===== src/rtl/serial_add_ctrl.sv =====
// rtl/serial_add_ctrl.sv - bit-serial adder controller sharing one full adder over WIDTH cycles
// Optional subtract port enabled by defining SERIAL_ADD_SUB_EN.

module serial_add_fa (
    input  logic a_i,
    input  logic b_i,
    input  logic c_i,
    output logic s_o,
    output logic co_o
);
    assign s_o  = a_i ^ b_i ^ c_i;
    assign co_o = (a_i & b_i) | (a_i & c_i) | (b_i & c_i);
endmodule

module serial_add_ctrl #(
    parameter int WIDTH = 8
) (
    input  logic             clk,
    input  logic             rst_n,
    input  logic             in_valid,
    output logic             in_ready,
    input  logic [WIDTH-1:0] a,
    input  logic [WIDTH-1:0] b,
    input  logic             cy_in,
`ifdef SERIAL_ADD_SUB_EN
    input  logic             sub,
`endif
    output logic             out_valid,
    input  logic             out_ready,
    output logic [WIDTH-1:0] sum,
    output logic             cy_out
);
    localparam int CW = $clog2(WIDTH);

    typedef enum logic [1:0] {
        S_IDLE,
        S_RUN,
        S_DONE
    } state_t;

    state_t           state_q, state_d;
    logic [WIDTH-1:0] a_sh_q, a_sh_d;
    logic [WIDTH-1:0] b_sh_q, b_sh_d;
    logic [WIDTH-2:0] sum_sh_q, sum_sh_d;
    logic             carry_q, carry_d;
    logic [CW-1:0]    cnt_q, cnt_d;
    logic [WIDTH-1:0] sum_q, sum_d;
    logic             cy_out_q, cy_out_d;

    logic             fa_s;
    logic             fa_co;
    logic [WIDTH-1:0] sum_full;
    logic [WIDTH-1:0] b_load;
    logic             seed_load;

    serial_add_fa u_fa (
        .a_i  (a_sh_q[0]),
        .b_i  (b_sh_q[0]),
        .c_i  (carry_q),
        .s_o  (fa_s),
        .co_o (fa_co)
    );

    // The newest sum bit enters at the MSB; after the last shift this is the whole result.
    assign sum_full = {fa_s, sum_sh_q};

`ifdef SERIAL_ADD_SUB_EN
    assign b_load    = sub ? ~b : b;
    assign seed_load = sub ? 1'b1 : cy_in;
`else
    assign b_load    = b;
    assign seed_load = cy_in;
`endif

    assign in_ready  = (state_q == S_IDLE);
    assign out_valid = (state_q == S_DONE);
    assign sum       = sum_q;
    assign cy_out    = cy_out_q;

    always_comb begin
        state_d  = state_q;
        a_sh_d   = a_sh_q;
        b_sh_d   = b_sh_q;
        sum_sh_d = sum_sh_q;
        carry_d  = carry_q;
        cnt_d    = cnt_q;
        sum_d    = sum_q;
        cy_out_d = cy_out_q;
        case (state_q)
            S_IDLE: begin
                if (in_valid) begin
                    state_d = S_RUN;
                    a_sh_d  = a;
                    b_sh_d  = b_load;
                    carry_d = seed_load;
                    cnt_d   = '0;
                end
            end
            S_RUN: begin
                a_sh_d   = a_sh_q >> 1;
                b_sh_d   = b_sh_q >> 1;
                sum_sh_d = sum_full[WIDTH-1:1];
                carry_d  = fa_co;
                cnt_d    = cnt_q + CW'(1);
                if (cnt_q == CW'(WIDTH - 1)) begin
                    state_d  = S_DONE;
                    sum_d    = sum_full;
                    cy_out_d = fa_co;
                end
            end
            S_DONE: begin
                if (out_ready) begin
                    state_d = S_IDLE;
                end
            end
            default: state_d = S_IDLE;
        endcase
    end

    always_ff @(posedge clk or negedge rst_n) begin
        if (!rst_n) begin
            state_q  <= S_IDLE;
            a_sh_q   <= '0;
            b_sh_q   <= '0;
            sum_sh_q <= '0;
            carry_q  <= 1'b0;
            cnt_q    <= '0;
            sum_q    <= '0;
            cy_out_q <= 1'b0;
        end else begin
            state_q  <= state_d;
            a_sh_q   <= a_sh_d;
            b_sh_q   <= b_sh_d;
            sum_sh_q <= sum_sh_d;
            carry_q  <= carry_d;
            cnt_q    <= cnt_d;
            sum_q    <= sum_d;
            cy_out_q <= cy_out_d;
        end
    end
endmodule


===== config.mk =====
export PLATFORM = asap7
export DESIGN_NAME = serial_add_ctrl
export DESIGN_NICKNAME = d
export VERILOG_FILES = /design/src/rtl/serial_add_ctrl.sv
export SDC_FILE = /design/constraint.sdc
export NUM_CORES = 1
export LEC_CHECK = 0
export BUFFER_PORTS_ARGS = -buffer_cell BUFx3_ASAP7_75t_R
export CORE_ASPECT_RATIO = 0.75
export CORE_MARGIN = 1.5
export CORE_UTILIZATION = 30
export CORNER = BC
export DETAILED_ROUTE_END_ITERATION = 12
export SLEW_MARGIN = 20
export SYNTH_ARGS = -nofsm -noshare
export SYNTH_HDL_FRONTEND = slang
export SYNTH_HIERARCHICAL = 1
export SYNTH_MINIMUM_KEEP_SIZE = 0
export SYNTH_SLANG_ARGS = --single-unit

===== constraint.sdc =====
# times in ps, capacitances in fF
create_clock -name clk -period 225 [get_ports clk]
set_input_delay 33.75 -clock clk [delete_from_list [all_inputs] [get_ports clk]]
set_output_delay 33.75 -clock clk [all_outputs]
set_load 1 [all_outputs]

### Yosys cells after proc, flatten, opt, wreduce, memory -nomap -nowiden

Index checks and enable logic that the tools add are counted.
W data, S select, Z words.

| cells by class | value |
|---|---|
| add/subtract/negate cells | 1 |
| equal/unequal tests | 6 |
| multiplexer cells | 12 |
| bitwise operators | 7 |
| reduce and logical (&&, ||, !) cells | 5 |

Operator list:

| operator | number |
|---|---|
| $pmux W8 S2 | 2 |
| $mux W8 | 2 |
| $mux W2 | 3 |
| $pmux W2 S3 | 1 |
| $pmux W3 S2 | 1 |
| $ne A2 B2 Y1 const B | 2 |
| $reduce_and A2 Y1 | 2 |
| $add A3 B1 Y3 const B | 1 |
| $and A1 B1 Y1 | 3 |
| $eq A3 B3 Y1 const B | 1 |
| $mux W3 | 1 |
| $reduce_and A3 Y1 | 1 |
| $eq A2 B1 Y1 const B | 1 |
| $eq A2 B2 Y1 const B | 1 |
| $logic_not A2 Y1 | 1 |
| $ne A2 B1 Y1 const B | 1 |
| $or A1 B1 Y1 | 2 |
| $pmux W1 S2 | 1 |
| $reduce_bool A2 Y1 | 1 |
| $xor A1 B1 Y1 | 2 |
| $mux W1 | 1 |

| storage, ports and cells | value |
|---|---|
| register bits | 38 |
| input port bits | 21 |
| output and inout port bits | 11 |
| word-level logic and storage cells | 39 |

### Depth between registers and ports, before layout

Gate-level depths: netlist of the first run.

| depth | value |
|---|---|
| depth in word-level cells | 4 |
| gate-level depth with buffers | 6 |
| mapped depth without buffers | 6 |

### By module

Netlist of the first run, hierarchy kept.

By module, submodules not included:

| module | times used | cells an instance | area each (um^2) | sequential area each (um^2) |
|---|---|---|---|---|
| serial_add_ctrl | 1 | 187 | 27.804 | 14.405 |
| serial_add_fa | 1 | 3 | 0.350 | 0.000 |

### Least setup slack after synthesis of the first run

Ideal clock, no wire load.

| path | value |
|---|---|
| path kind | reg2reg |
| start point | reg state_q[0] |
| end point | reg a_sh_q[0] |
| library setup time | 15.1 ps |
| arrival | 145.0 ps |
| data required time | 209.9 ps |
| setup slack | 64.9 ps |
| cell stages (with the launch flop) | 7 |
| path buffers | 2 |
| period minus slack after synthesis | 160.1 ps |
| cell sequence | DFFASRHQNx1 -> INVx1 -> BUFx6f -> AND2x2 -> BUFx6f -> OA211x2 -> AOI21x1 |

| on the way | value |
|---|---|
| cells in the longest elaborated chain, start to end | 3 |
| elaborated cells between the ends (all ways) | 6 |
| those cells by class | eq/ne: 2; mux: 1; reduce/logical: 3 |

RTL lines:

| item | RTL line | RTL |
|---|---|---|
| start: declaration | 41 | `state_t state_q, state_d;` |
| start signal: assignment | 131 | `state_q <= state_d;` |
| $eq A2 B1 Y1 or $logic_not A2 Y1 (tied branches) | 89 | `case (state_q)` |
| $reduce_bool A2 Y1 (no source line) or $ne A2 B2 Y1 (tied branches) | - |  |
| $reduce_and A2 Y1 (no source line) | - |  |
| end signal: assignment | 132 | `a_sh_q <= a_sh_d;` |
| end: declaration | 42 | `logic [WIDTH-1:0] a_sh_q, a_sh_d;` |

Parallel ways exist; a longest one is shown, timed or not.
A chain may end at the register's enable or synchronous reset.

### Worst setup path after layout of the first run

| path | value |
|---|---|
| start point | reg state_q[1] |
| end point | out out_valid |

| on the way | value |
|---|---|
| cells in the longest elaborated chain, start to end | 1 |

RTL lines:

| item | RTL line | RTL |
|---|---|---|
| $eq A2 B2 Y1 | 76 | `assign out_valid = (state_q == S_DONE);` |
| end: declaration | 28 | `output logic out_valid,` |

Every way passes these cells.

==> flow_metrics.env, run 1 <==
export IMPL_drt_iter0_markers=27
export IMPL_overflow=0
export IMPL_via_per_inst=5.87
export IMPL_place_congestion=0.522
export IMPL_powerDensity_mw_per_mm2=43000
export IMPL_ff_latch_area_sq_um=14.4
export IMPL_whs_ps=-1.49
export IMPL_max_cap_viol_count=0
export IMPL_wl_per_cell_um=1.65
export IMPL_synthFlopType="DFFASRHQNx1"
export IMPL_max_stage_delay_ps=63
export IMPL_grt_pass1_wl_um=849
export IMPL_worstPathArrival_ps=171
export IMPL_numCtsBuffers=5
export IMPL_seq_area_frac_synth_pct=51.2
export IMPL_postCtsSetupRepairBufs=0
export IMPL_grt_use_total_pct=4.16
export IMPL_portBuffers=31
export IMPL_cts_sinks=38
export IMPL_skew_ps=2.06
export IMPL_grt_max_degree=39
export IMPL_nets=280
export IMPL_synth_avg_cell_area_sq_um=0.148
export IMPL_die_height_um=11.4
export IMPL_final_util_pct=38.3
export IMPL_core_area_sq_um=90.1
export IMPL_fmax_mhz=4870
export IMPL_totalWireLength_um=527
export IMPL_rows=30
export IMPL_start_kind="flop"
export IMPL_slowest_stage="DFFASRHQNx1"
export IMPL_ys_warn_count=33
export IMPL_htree_levels=2
export IMPL_syn_inst=190
export IMPL_slew_headroom_pct=70.9
export IMPL_initial_utilization_pct=31.2
export IMPL_path_cells="INVx3 > AND2x2 > BUFx3"
export IMPL_ir_drop_mv=12.2
export IMPL_clk_latency_ps=42
export IMPL_yosys_register_bits=38
export IMPL_fillers=466
export IMPL_min_path_type="in -> async"
export IMPL_cp_end_kind="output pin"
export IMPL_io_pins=32
export IMPL_ctsResizeCount=0
export IMPL_worst_slack_ps=19.8
export IMPL_finalHoldViolations=5
export IMPL_drv_slew=0
export IMPL_drive_above_1_share_pct=32.4
export IMPL_grt_pass1_vias=1815
export IMPL_total_leakage_power_uw=0.0161
export IMPL_dp_slack_ps=46.4
export IMPL_yosysUniqueCellTypes=23
export IMPL_clkTransAtPathRegs_ps=18
export IMPL_setup_viol=0
export IMPL_clk_path_buf_depth=2
export IMPL_status="complete, but fails checks"
export IMPL_via_count=1873
export IMPL_cts_tree="built"
export IMPL_crit_fanout=19
export IMPL_drtAntennaViolNets=0
export IMPL_diodes=0
export IMPL_cp_top_family="flip-flops"
export IMPL_crit_required_ps=191
export IMPL_worst_pin_slew_ps=93.3
export IMPL_critPathBufInv=2
export IMPL_synth_async_reset_ratio_pct=100
export IMPL_die_width_um=14.2
export IMPL_drc=0
export IMPL_synth_area_sq_um=28.2
export IMPL_root_buffer="BUFx4"
export IMPL_multi_input_area_sq_um=11.1
export IMPL_tns_ps=0
export IMPL_dr_pass1_iters=2
export IMPL_rsz0062_at_grt="no"
export IMPL_layout_min_cycle_time_ps=205
export IMPL_area_growth_pct=22.5
export IMPL_place_hpwl_um=381
export IMPL_path_class="reg -> out"
export IMPL_cts_hold_buf=0
export IMPL_violations="hold timing"
export IMPL_dieArea_sq_um=162
export IMPL_min_period_over_period_pct=91.2
## power by group
part / switching (uW) / leakage, uW / total [uW] / internal, uW
clock network: 88.1 / 0.000886 / 203 / 115
registers: 112 / 0.00450 / 557 / 445
logic: 348 / 0.0107 / 724 / 376
total: 548 / 0.0161 / 1480 / 936
## kinds of logic (layout without fill, tap and decap cells)
logic type / Yosys count / count (layout) / synth area share, %
buf+inv: 44 / 76 / 9.32
flops: 38 / 38 / 51.2
other cells: 1 / 38 / 0.155
simple gates: 45 / 45 / 14.6
fa+ha+maj: 1 / 1 / 0.725
compound gates: 61 / 61 / 24.1
## metal layers
metal	GRT usage [%]	up-vias	routed length, um
M1	-	722	-
M6	0	0	0
M4	1.77	23	39
M2	10.2	1046	236
M3	7.30	82	230
M7	0	-	0
M5	1.24	0	20
## cells in the final DEF (no fill, tap or decap)
cell         instances
AND2x2              10
AND3x1               9
AO21x1               7
AOI21x1             27
BUFx12               2
BUFx3               34
BUFx4                5
DFFASRHQNx1         38
FAx1                 1
INVx1               31
INVx3                4
NAND2x1              2
NAND2x2              1
NOR2x1               3
NOR2x2               1
OA211x2             14
OA21x2               9
OAI21x1              4
OR2x2                2
OR3x1               14
OR3x2                2
OR4x1                1
TIEHIx1             38
## cell type report
| cell class | instances | share of cell area, % |
|---|---|---|
| Clock inverter | 1 | 0.211 |
| Sequential cell | 38 | 41.8 |
| Tap cell | 60 | 5.07 |
| Clock buffer | 7 | 2.83 |
| Multi-Input combinational cell | 107 | 32.1 |
| Timing Repair Buffer | 34 | 8.62 |
| Inverter | 34 | 4.56 |
| Tie cell | 38 | 4.82 |
## worst reg2reg max path, stage delays in order, from the launching register on
cell,delay (ps)
DFFASRHQNx1,63
BUFx3,29
NAND2x2,26
NOR2x2,32
OA21x2,28
## cells in the mapped netlist, types with 3 or more instances
library cell	n	area share, %
AO21x1	7	2.2
BUFx2	4	1.0
OA21x2	9	3.3
AND2x2	10	3.1
DFFASRHQNx1	38	51
OAI21x1	4	1.7
AOI21x1	27	11
INVx1	31	4.8
NOR2x1	3	0.93
AND3x1	9	2.8
INVx3	3	0.78
OR3x1	14	4.4
BUFx6f	4	2.1
OA211x2	14	5.8
## flip-flops by register name (all words and copies together), names as in the netlist
name and flops:
sum_sh_q 7, carry_q 1, b_sh_q 8, a_sh_q 8
state_q 2, cnt_q 3, sum 8, cy_out 1
## worst paths after layout
check / from / end / slack (ps) / depth (start not counted)
max in group asynchronous: rst_n / a_sh_q[1] / 200 / 1
worst max-delay path: state_q[1] / out_valid / 20 / 3
min in group clk: out_ready / state_q[1] / 8 / 3
worst min register to register: a_sh_q[6] / a_sh_q[6] / 39 / 1
worst min-delay path: rst_n / b_sh_q[3] / -1 / 1
worst max register to register: state_q[1] / sum[7] / 45 / 4
## stage by stage
step                      instances  cell area [sq um]  power (uW)
after floorplan                 227               29.8        1200
after CTS                       319               34.5        1500
after global routing            319               34.5        1550
final                           319               34.5        1480
after global placement          311               33.4        1290
after detailed placement        311               33.4        1300
No activity file was read; power rests on OpenSTA's default activity.
==> run 2: changes to the inputs <==
==> constraint.sdc (replaced) <==
# times in ps, capacitances in fF
create_clock -name clk -period 225 [get_ports clk]
set_input_delay 45 -clock clk [delete_from_list [all_inputs] [get_ports clk]]
set_output_delay 45 -clock clk [all_outputs]
set_load 1 [all_outputs]
==> flow_metrics.env, run 2 (same netlist as run 1, synthesis figures left out) <==
export IMPL_ctsResizeCount=0
export IMPL_dr_pass1_iters=3
export IMPL_fmax_mhz=4760
export IMPL_worst_pin_slew_ps=90.1
export IMPL_htree_levels=2
export IMPL_dieArea_sq_um=162
export IMPL_crit_start="state_q[1]"
export IMPL_via_per_inst=6.06
export IMPL_grt_max_degree=39
export IMPL_io_pins=32
export IMPL_slowest_stage="DFFASRHQNx1"
export IMPL_wl_per_cell_um=1.63
export IMPL_cp_end_kind="output pin"
export IMPL_start_kind="flop"
export IMPL_place_hpwl_um=383
export IMPL_crit_fanout=19
export IMPL_cts_tree="built"
export IMPL_rows=30
export IMPL_via_count=1920
export IMPL_clk_latency_ps=41
export IMPL_path_cells="INVx3 > AND2x2 > BUFx3"
export IMPL_grt_pass1_vias=1806
export IMPL_drc=0
export IMPL_slew_headroom_pct=71.8
export IMPL_powerDensity_mw_per_mm2=42000
export IMPL_clk_path_buf_depth=2
export IMPL_place_area_sq_um=33.4
export IMPL_total_leakage_power_uw=0.0157
export IMPL_final_util_pct=37.9
export IMPL_p_switching_uw=539
export IMPL_max_cap_viol_count=0
export IMPL_diodes=0
export IMPL_postCtsSetupRepairBufs=0
export IMPL_drt_iter0_markers=70
export IMPL_worstPathArrival_ps=165
export IMPL_grt_use_total_pct=4.25
export IMPL_clkTransAtPathRegs_ps=15
export IMPL_drive_above_1_share_pct=31.9
export IMPL_tns_ps=0
export IMPL_area_growth_pct=21.2
export IMPL_drv_slew=0
export IMPL_overflow=0
export IMPL_worstReg2RegStart="state_q[0]"
export IMPL_min_path_type="in -> async"
export IMPL_ir_drop_mv=11.0
export IMPL_drtAntennaViolNets=0
export IMPL_status="completed"
export IMPL_grt_pass1_wl_um=870
export IMPL_die_height_um=11.4
export IMPL_setup_viol=0
export IMPL_die_width_um=14.2
export IMPL_pwr_share_seq_pct=38.9
export IMPL_finalHoldViolations=0
export IMPL_core_area_sq_um=90.1
export IMPL_max_stage_delay_ps=58
export IMPL_path_class="reg -> out"
export IMPL_initial_utilization_pct=31.2
export IMPL_cp_top_family="flip-flops"
export IMPL_numCtsBuffers=5
export IMPL_cts_sinks=38
export IMPL_cts_hold_buf=0
export IMPL_swShare_pct=37.6
export IMPL_nets=280
export IMPL_critPathBufInv=2
export IMPL_root_buffer="BUFx4"
export IMPL_p_clk_share_pct=10.5
export IMPL_comb_power_share_pct=50.7
export IMPL_rsz0062_at_grt="no"
export IMPL_place_congestion=0.517
export IMPL_crit_required_ps=180
export IMPL_layout_min_cycle_time_ps=210
export IMPL_fin_area_sq_um=34.1
export IMPL_p_int_uw=895
export IMPL_skew_ps=1.87
export IMPL_min_period_over_period_pct=93.4
export IMPL_totalWireLength_um=518
export IMPL_final_cell_mix="DFFASRHQNx1, TIEHIx1, BUFx3"
export IMPL_portBuffers=31
run 2: cell count changes in the layout (fill, tap and decap cells not counted), sizes merged:
cell  change
BUF       -1
INV       -1
run 2: final timing paths:
check	endpoint	slack (ps)	depth (start not counted)
worst max-delay path	out_valid	15	3
worst min-delay path	b_sh_q[4]	12	1
worst max register to register	a_sh_q[1]	46	4
worst min register to register	a_sh_q[6]	39	1
max in group asynchronous	sum_sh_q[5]	192	1
min in group clk	state_q[1]	20	3
run 2: cell type report:
| class | instances | area, sq um |
|---|---|---|
| Fill cell | 472 | 56.0 |
| Inverter | 34 | 1.57 |
| Sequential cell | 38 | 14.4 |
| Timing Repair Buffer | 34 | 2.97 |
| Clock buffer | 6 | 0.685 |
| Tie cell | 38 | 1.66 |
| Multi-Input combinational cell | 107 | 11.1 |
| Tap cell | 60 | 1.75 |
run 2: power by group through the flow:
stage,clock network [uW],registers (uW),logic (uW)
2_1_floorplan,0,543,661
3_3_place_gp,0,564,727
3_5_place_dp,0,565,732
4_1_cts,153,558,734
5_1_grt,161,565,768
6_report,150,557,727
run 2: routing by layer:
layer / up-vias / global-route usage, % / wire (um)
M1: 720 / - / -
M2: 1070 / 10.6 / 230
M3: 107 / 7.34 / 218
M4: 23 / 1.52 / 44
M5: 0 / 1.48 / 25
M6: 0 / 0 / 0
M7: - / 0 / 0
run 2: through the flow:
stage	std cells	total power, uW	hold slack [ps]	setup slack [ps]
floorplan	227	1200	28.1	64.9
global placement	311	1290	38.3	49.8
detailed placement	311	1300	39.1	48.2
CTS	317	1450	14.7	16.1
global route	317	1490	14.0	7.98
finish	317	1430	12.2	14.8
==> run 3: changes to the inputs <==
--- a/config.mk
+++ b/config.mk
@@ -6,11 +6,14 @@
 export NUM_CORES = 1
 export LEC_CHECK = 0
 export BUFFER_PORTS_ARGS = -buffer_cell BUFx3_ASAP7_75t_R
+export CELL_PAD_IN_SITES_DETAIL_PLACEMENT = 0
+export CELL_PAD_IN_SITES_GLOBAL_PLACEMENT = 1
 export CORE_ASPECT_RATIO = 0.75
 export CORE_MARGIN = 1.5
 export CORE_UTILIZATION = 30
 export CORNER = BC
 export DETAILED_ROUTE_END_ITERATION = 12
+export PLACE_DENSITY_LB_ADDON = 0.1
 export SLEW_MARGIN = 20
 export SYNTH_ARGS = -nofsm -noshare
 export SYNTH_HDL_FRONTEND = slang
==> flow_metrics.env, run 3 (same netlist as run 1, synthesis figures left out) <==
export IMPL_place_hpwl_um=387
export IMPL_skew_ps=2.48
export IMPL_place_congestion=0.505
export IMPL_nets=281
export IMPL_via_per_inst=5.85
export IMPL_start_kind="flop"
export IMPL_powerDensity_mw_per_mm2=43000
export IMPL_grt_pass1_wl_um=901
export IMPL_die_height_um=11.4
export IMPL_path_class="reg -> out"
export IMPL_min_period_over_period_pct=96.1
export IMPL_r2r_end="b_sh_q[2]"
export IMPL_die_width_um=14.2
export IMPL_cp_top_family="flip-flops"
export IMPL_drt_iter0_markers=84
export IMPL_worstPathArrival_ps=171
export IMPL_dieArea_sq_um=162
export IMPL_worst_pin_slew_ps=93.1
export IMPL_worstReg2RegStart="state_q[1]"
export IMPL_cts_tree="built"
export IMPL_max_cap_viol_count=0
export IMPL_max_stage_delay_ps=63
export IMPL_fin_area_sq_um=34.6
export IMPL_core_area_sq_um=90.1
export IMPL_total_leakage_power_uw=0.0161
export IMPL_drv_slew=0
export IMPL_initial_utilization_pct=31.2
export IMPL_totalWireLength_um=557
export IMPL_ir_drop_mv=9.95
export IMPL_clk_path_buf_depth=2
export IMPL_clkTransAtPathRegs_ps=18
export IMPL_crit_start="state_q[1]"
export IMPL_drive_above_1_share_pct=32.7
export IMPL_portBuffers=31
export IMPL_finalHoldViolations=0
export IMPL_drc=0
export IMPL_fillers=471
export IMPL_cp_end_kind="output pin"
export IMPL_fin_cells=320
export IMPL_rrSetupSlack_ps=40
export IMPL_setup_viol=0
export IMPL_dr_pass1_iters=3
export IMPL_ctsResizeCount=0
export IMPL_diodes=0
export IMPL_path_depth=3
export IMPL_numCtsBuffers=5
export IMPL_slew_headroom_pct=70.9
export IMPL_area_growth_pct=22.8
export IMPL_crit_required_ps=180
export IMPL_critPathBufInv=2
export IMPL_via_count=1873
export IMPL_dp_cells=312
export IMPL_grt_pass1_vias=1713
export IMPL_root_buffer="BUFx4"
export IMPL_htree_levels=2
export IMPL_cts_sinks=38
export IMPL_tns_ps=0
export IMPL_overflow=0
export IMPL_rows=30
export IMPL_io_pins=32
export IMPL_fmax_mhz=4620
export IMPL_slowest_stage="DFFASRHQNx1"
export IMPL_crit_fanout=19
export IMPL_postCtsSetupRepairBufs=0
export IMPL_endpoint="out_valid"
export IMPL_place_area_sq_um=33.5
export IMPL_path_cells="INVx3 > AND2x2 > BUFx3"
export IMPL_worstRegToRegCells=4
export IMPL_clk_latency_ps=42
export IMPL_final_util_pct=38.4
export IMPL_drtAntennaViolNets=0
export IMPL_worst_slack_ps=8.73
export IMPL_grt_use_total_pct=4.56
export IMPL_min_path_type="in -> async"
export IMPL_final_cell_mix="DFFASRHQNx1, TIEHIx1, BUFx3"
export IMPL_rsz0062_at_grt="no"
export IMPL_dp_slack_ps=43.9
export IMPL_status="completed"
export IMPL_layout_min_cycle_time_ps=216
export IMPL_cts_hold_buf=0
export IMPL_grt_max_degree=39
export IMPL_wl_per_cell_um=1.74
-- run 3: cell count changes in the layout (fill, tap and decap cells not counted) --
cell,previous run,this run
BUFx8,1,3
BUFx3,34,35
-- run 3: how the worst min path moves through the flow --
stage	startpoint	endpoint	slack [ps]	depth (start not counted)
floorplan	rst_n	a_sh_q[0]	28	0
CTS	rst_n	sum[6]	14	1
global route	rst_n	sum[1]	15	1
finish	rst_n	sum[6]	11	1
global placement	b_sh_q[2]	b_sh_q[2]	39	1
detailed placement	a_sh_q[3]	a_sh_q[3]	39	1
-- run 3: where the power goes --
group	internal (uW)	total [uW]	switching [uW]	leakage [uW]
clock network	113	198	85.3	0.000837
registers	445	550	105	0.00450
logic	380	738	358	0.0108
-- run 3: stage by stage --
step	power (uW)	hold slack (ps)
final	1490	10.9
after global routing	1550	14.9
after CTS	1500	14.4
after detailed placement	1300	39.2
after floorplan	1200	28.1
after global placement	1310	39.1
-- run 3: layer usage --
metal	track usage [%]	up-vias	wire [um]
M1	-	724	-
M2	11.9	1044	274
M3	7.30	80	224
M4	1.84	25	36
M5	1.48	0	21
M6	0	0	0
M7	0	-	0
-- run 3: layout make-up --
type                    count  area (sq um)  share of cell area (%)
multi-input cells         107          11.1                    32.1
flip-flops and latches     38          14.4                    41.7
clock buffers               8          1.04                    2.99
tie cells                  38          1.66                    4.81
well taps                  60          1.75                    5.06
inverters                  34          1.57                    4.56
repair buffers             35          3.06                    8.86
-- run 3: worst register-to-register path, stage delays in order (launching register included) --
cell and delay (ps):
DFFASRHQNx1 63, BUFx3 29, AND2x2 35, OA211x2 34
AOI21x1 9
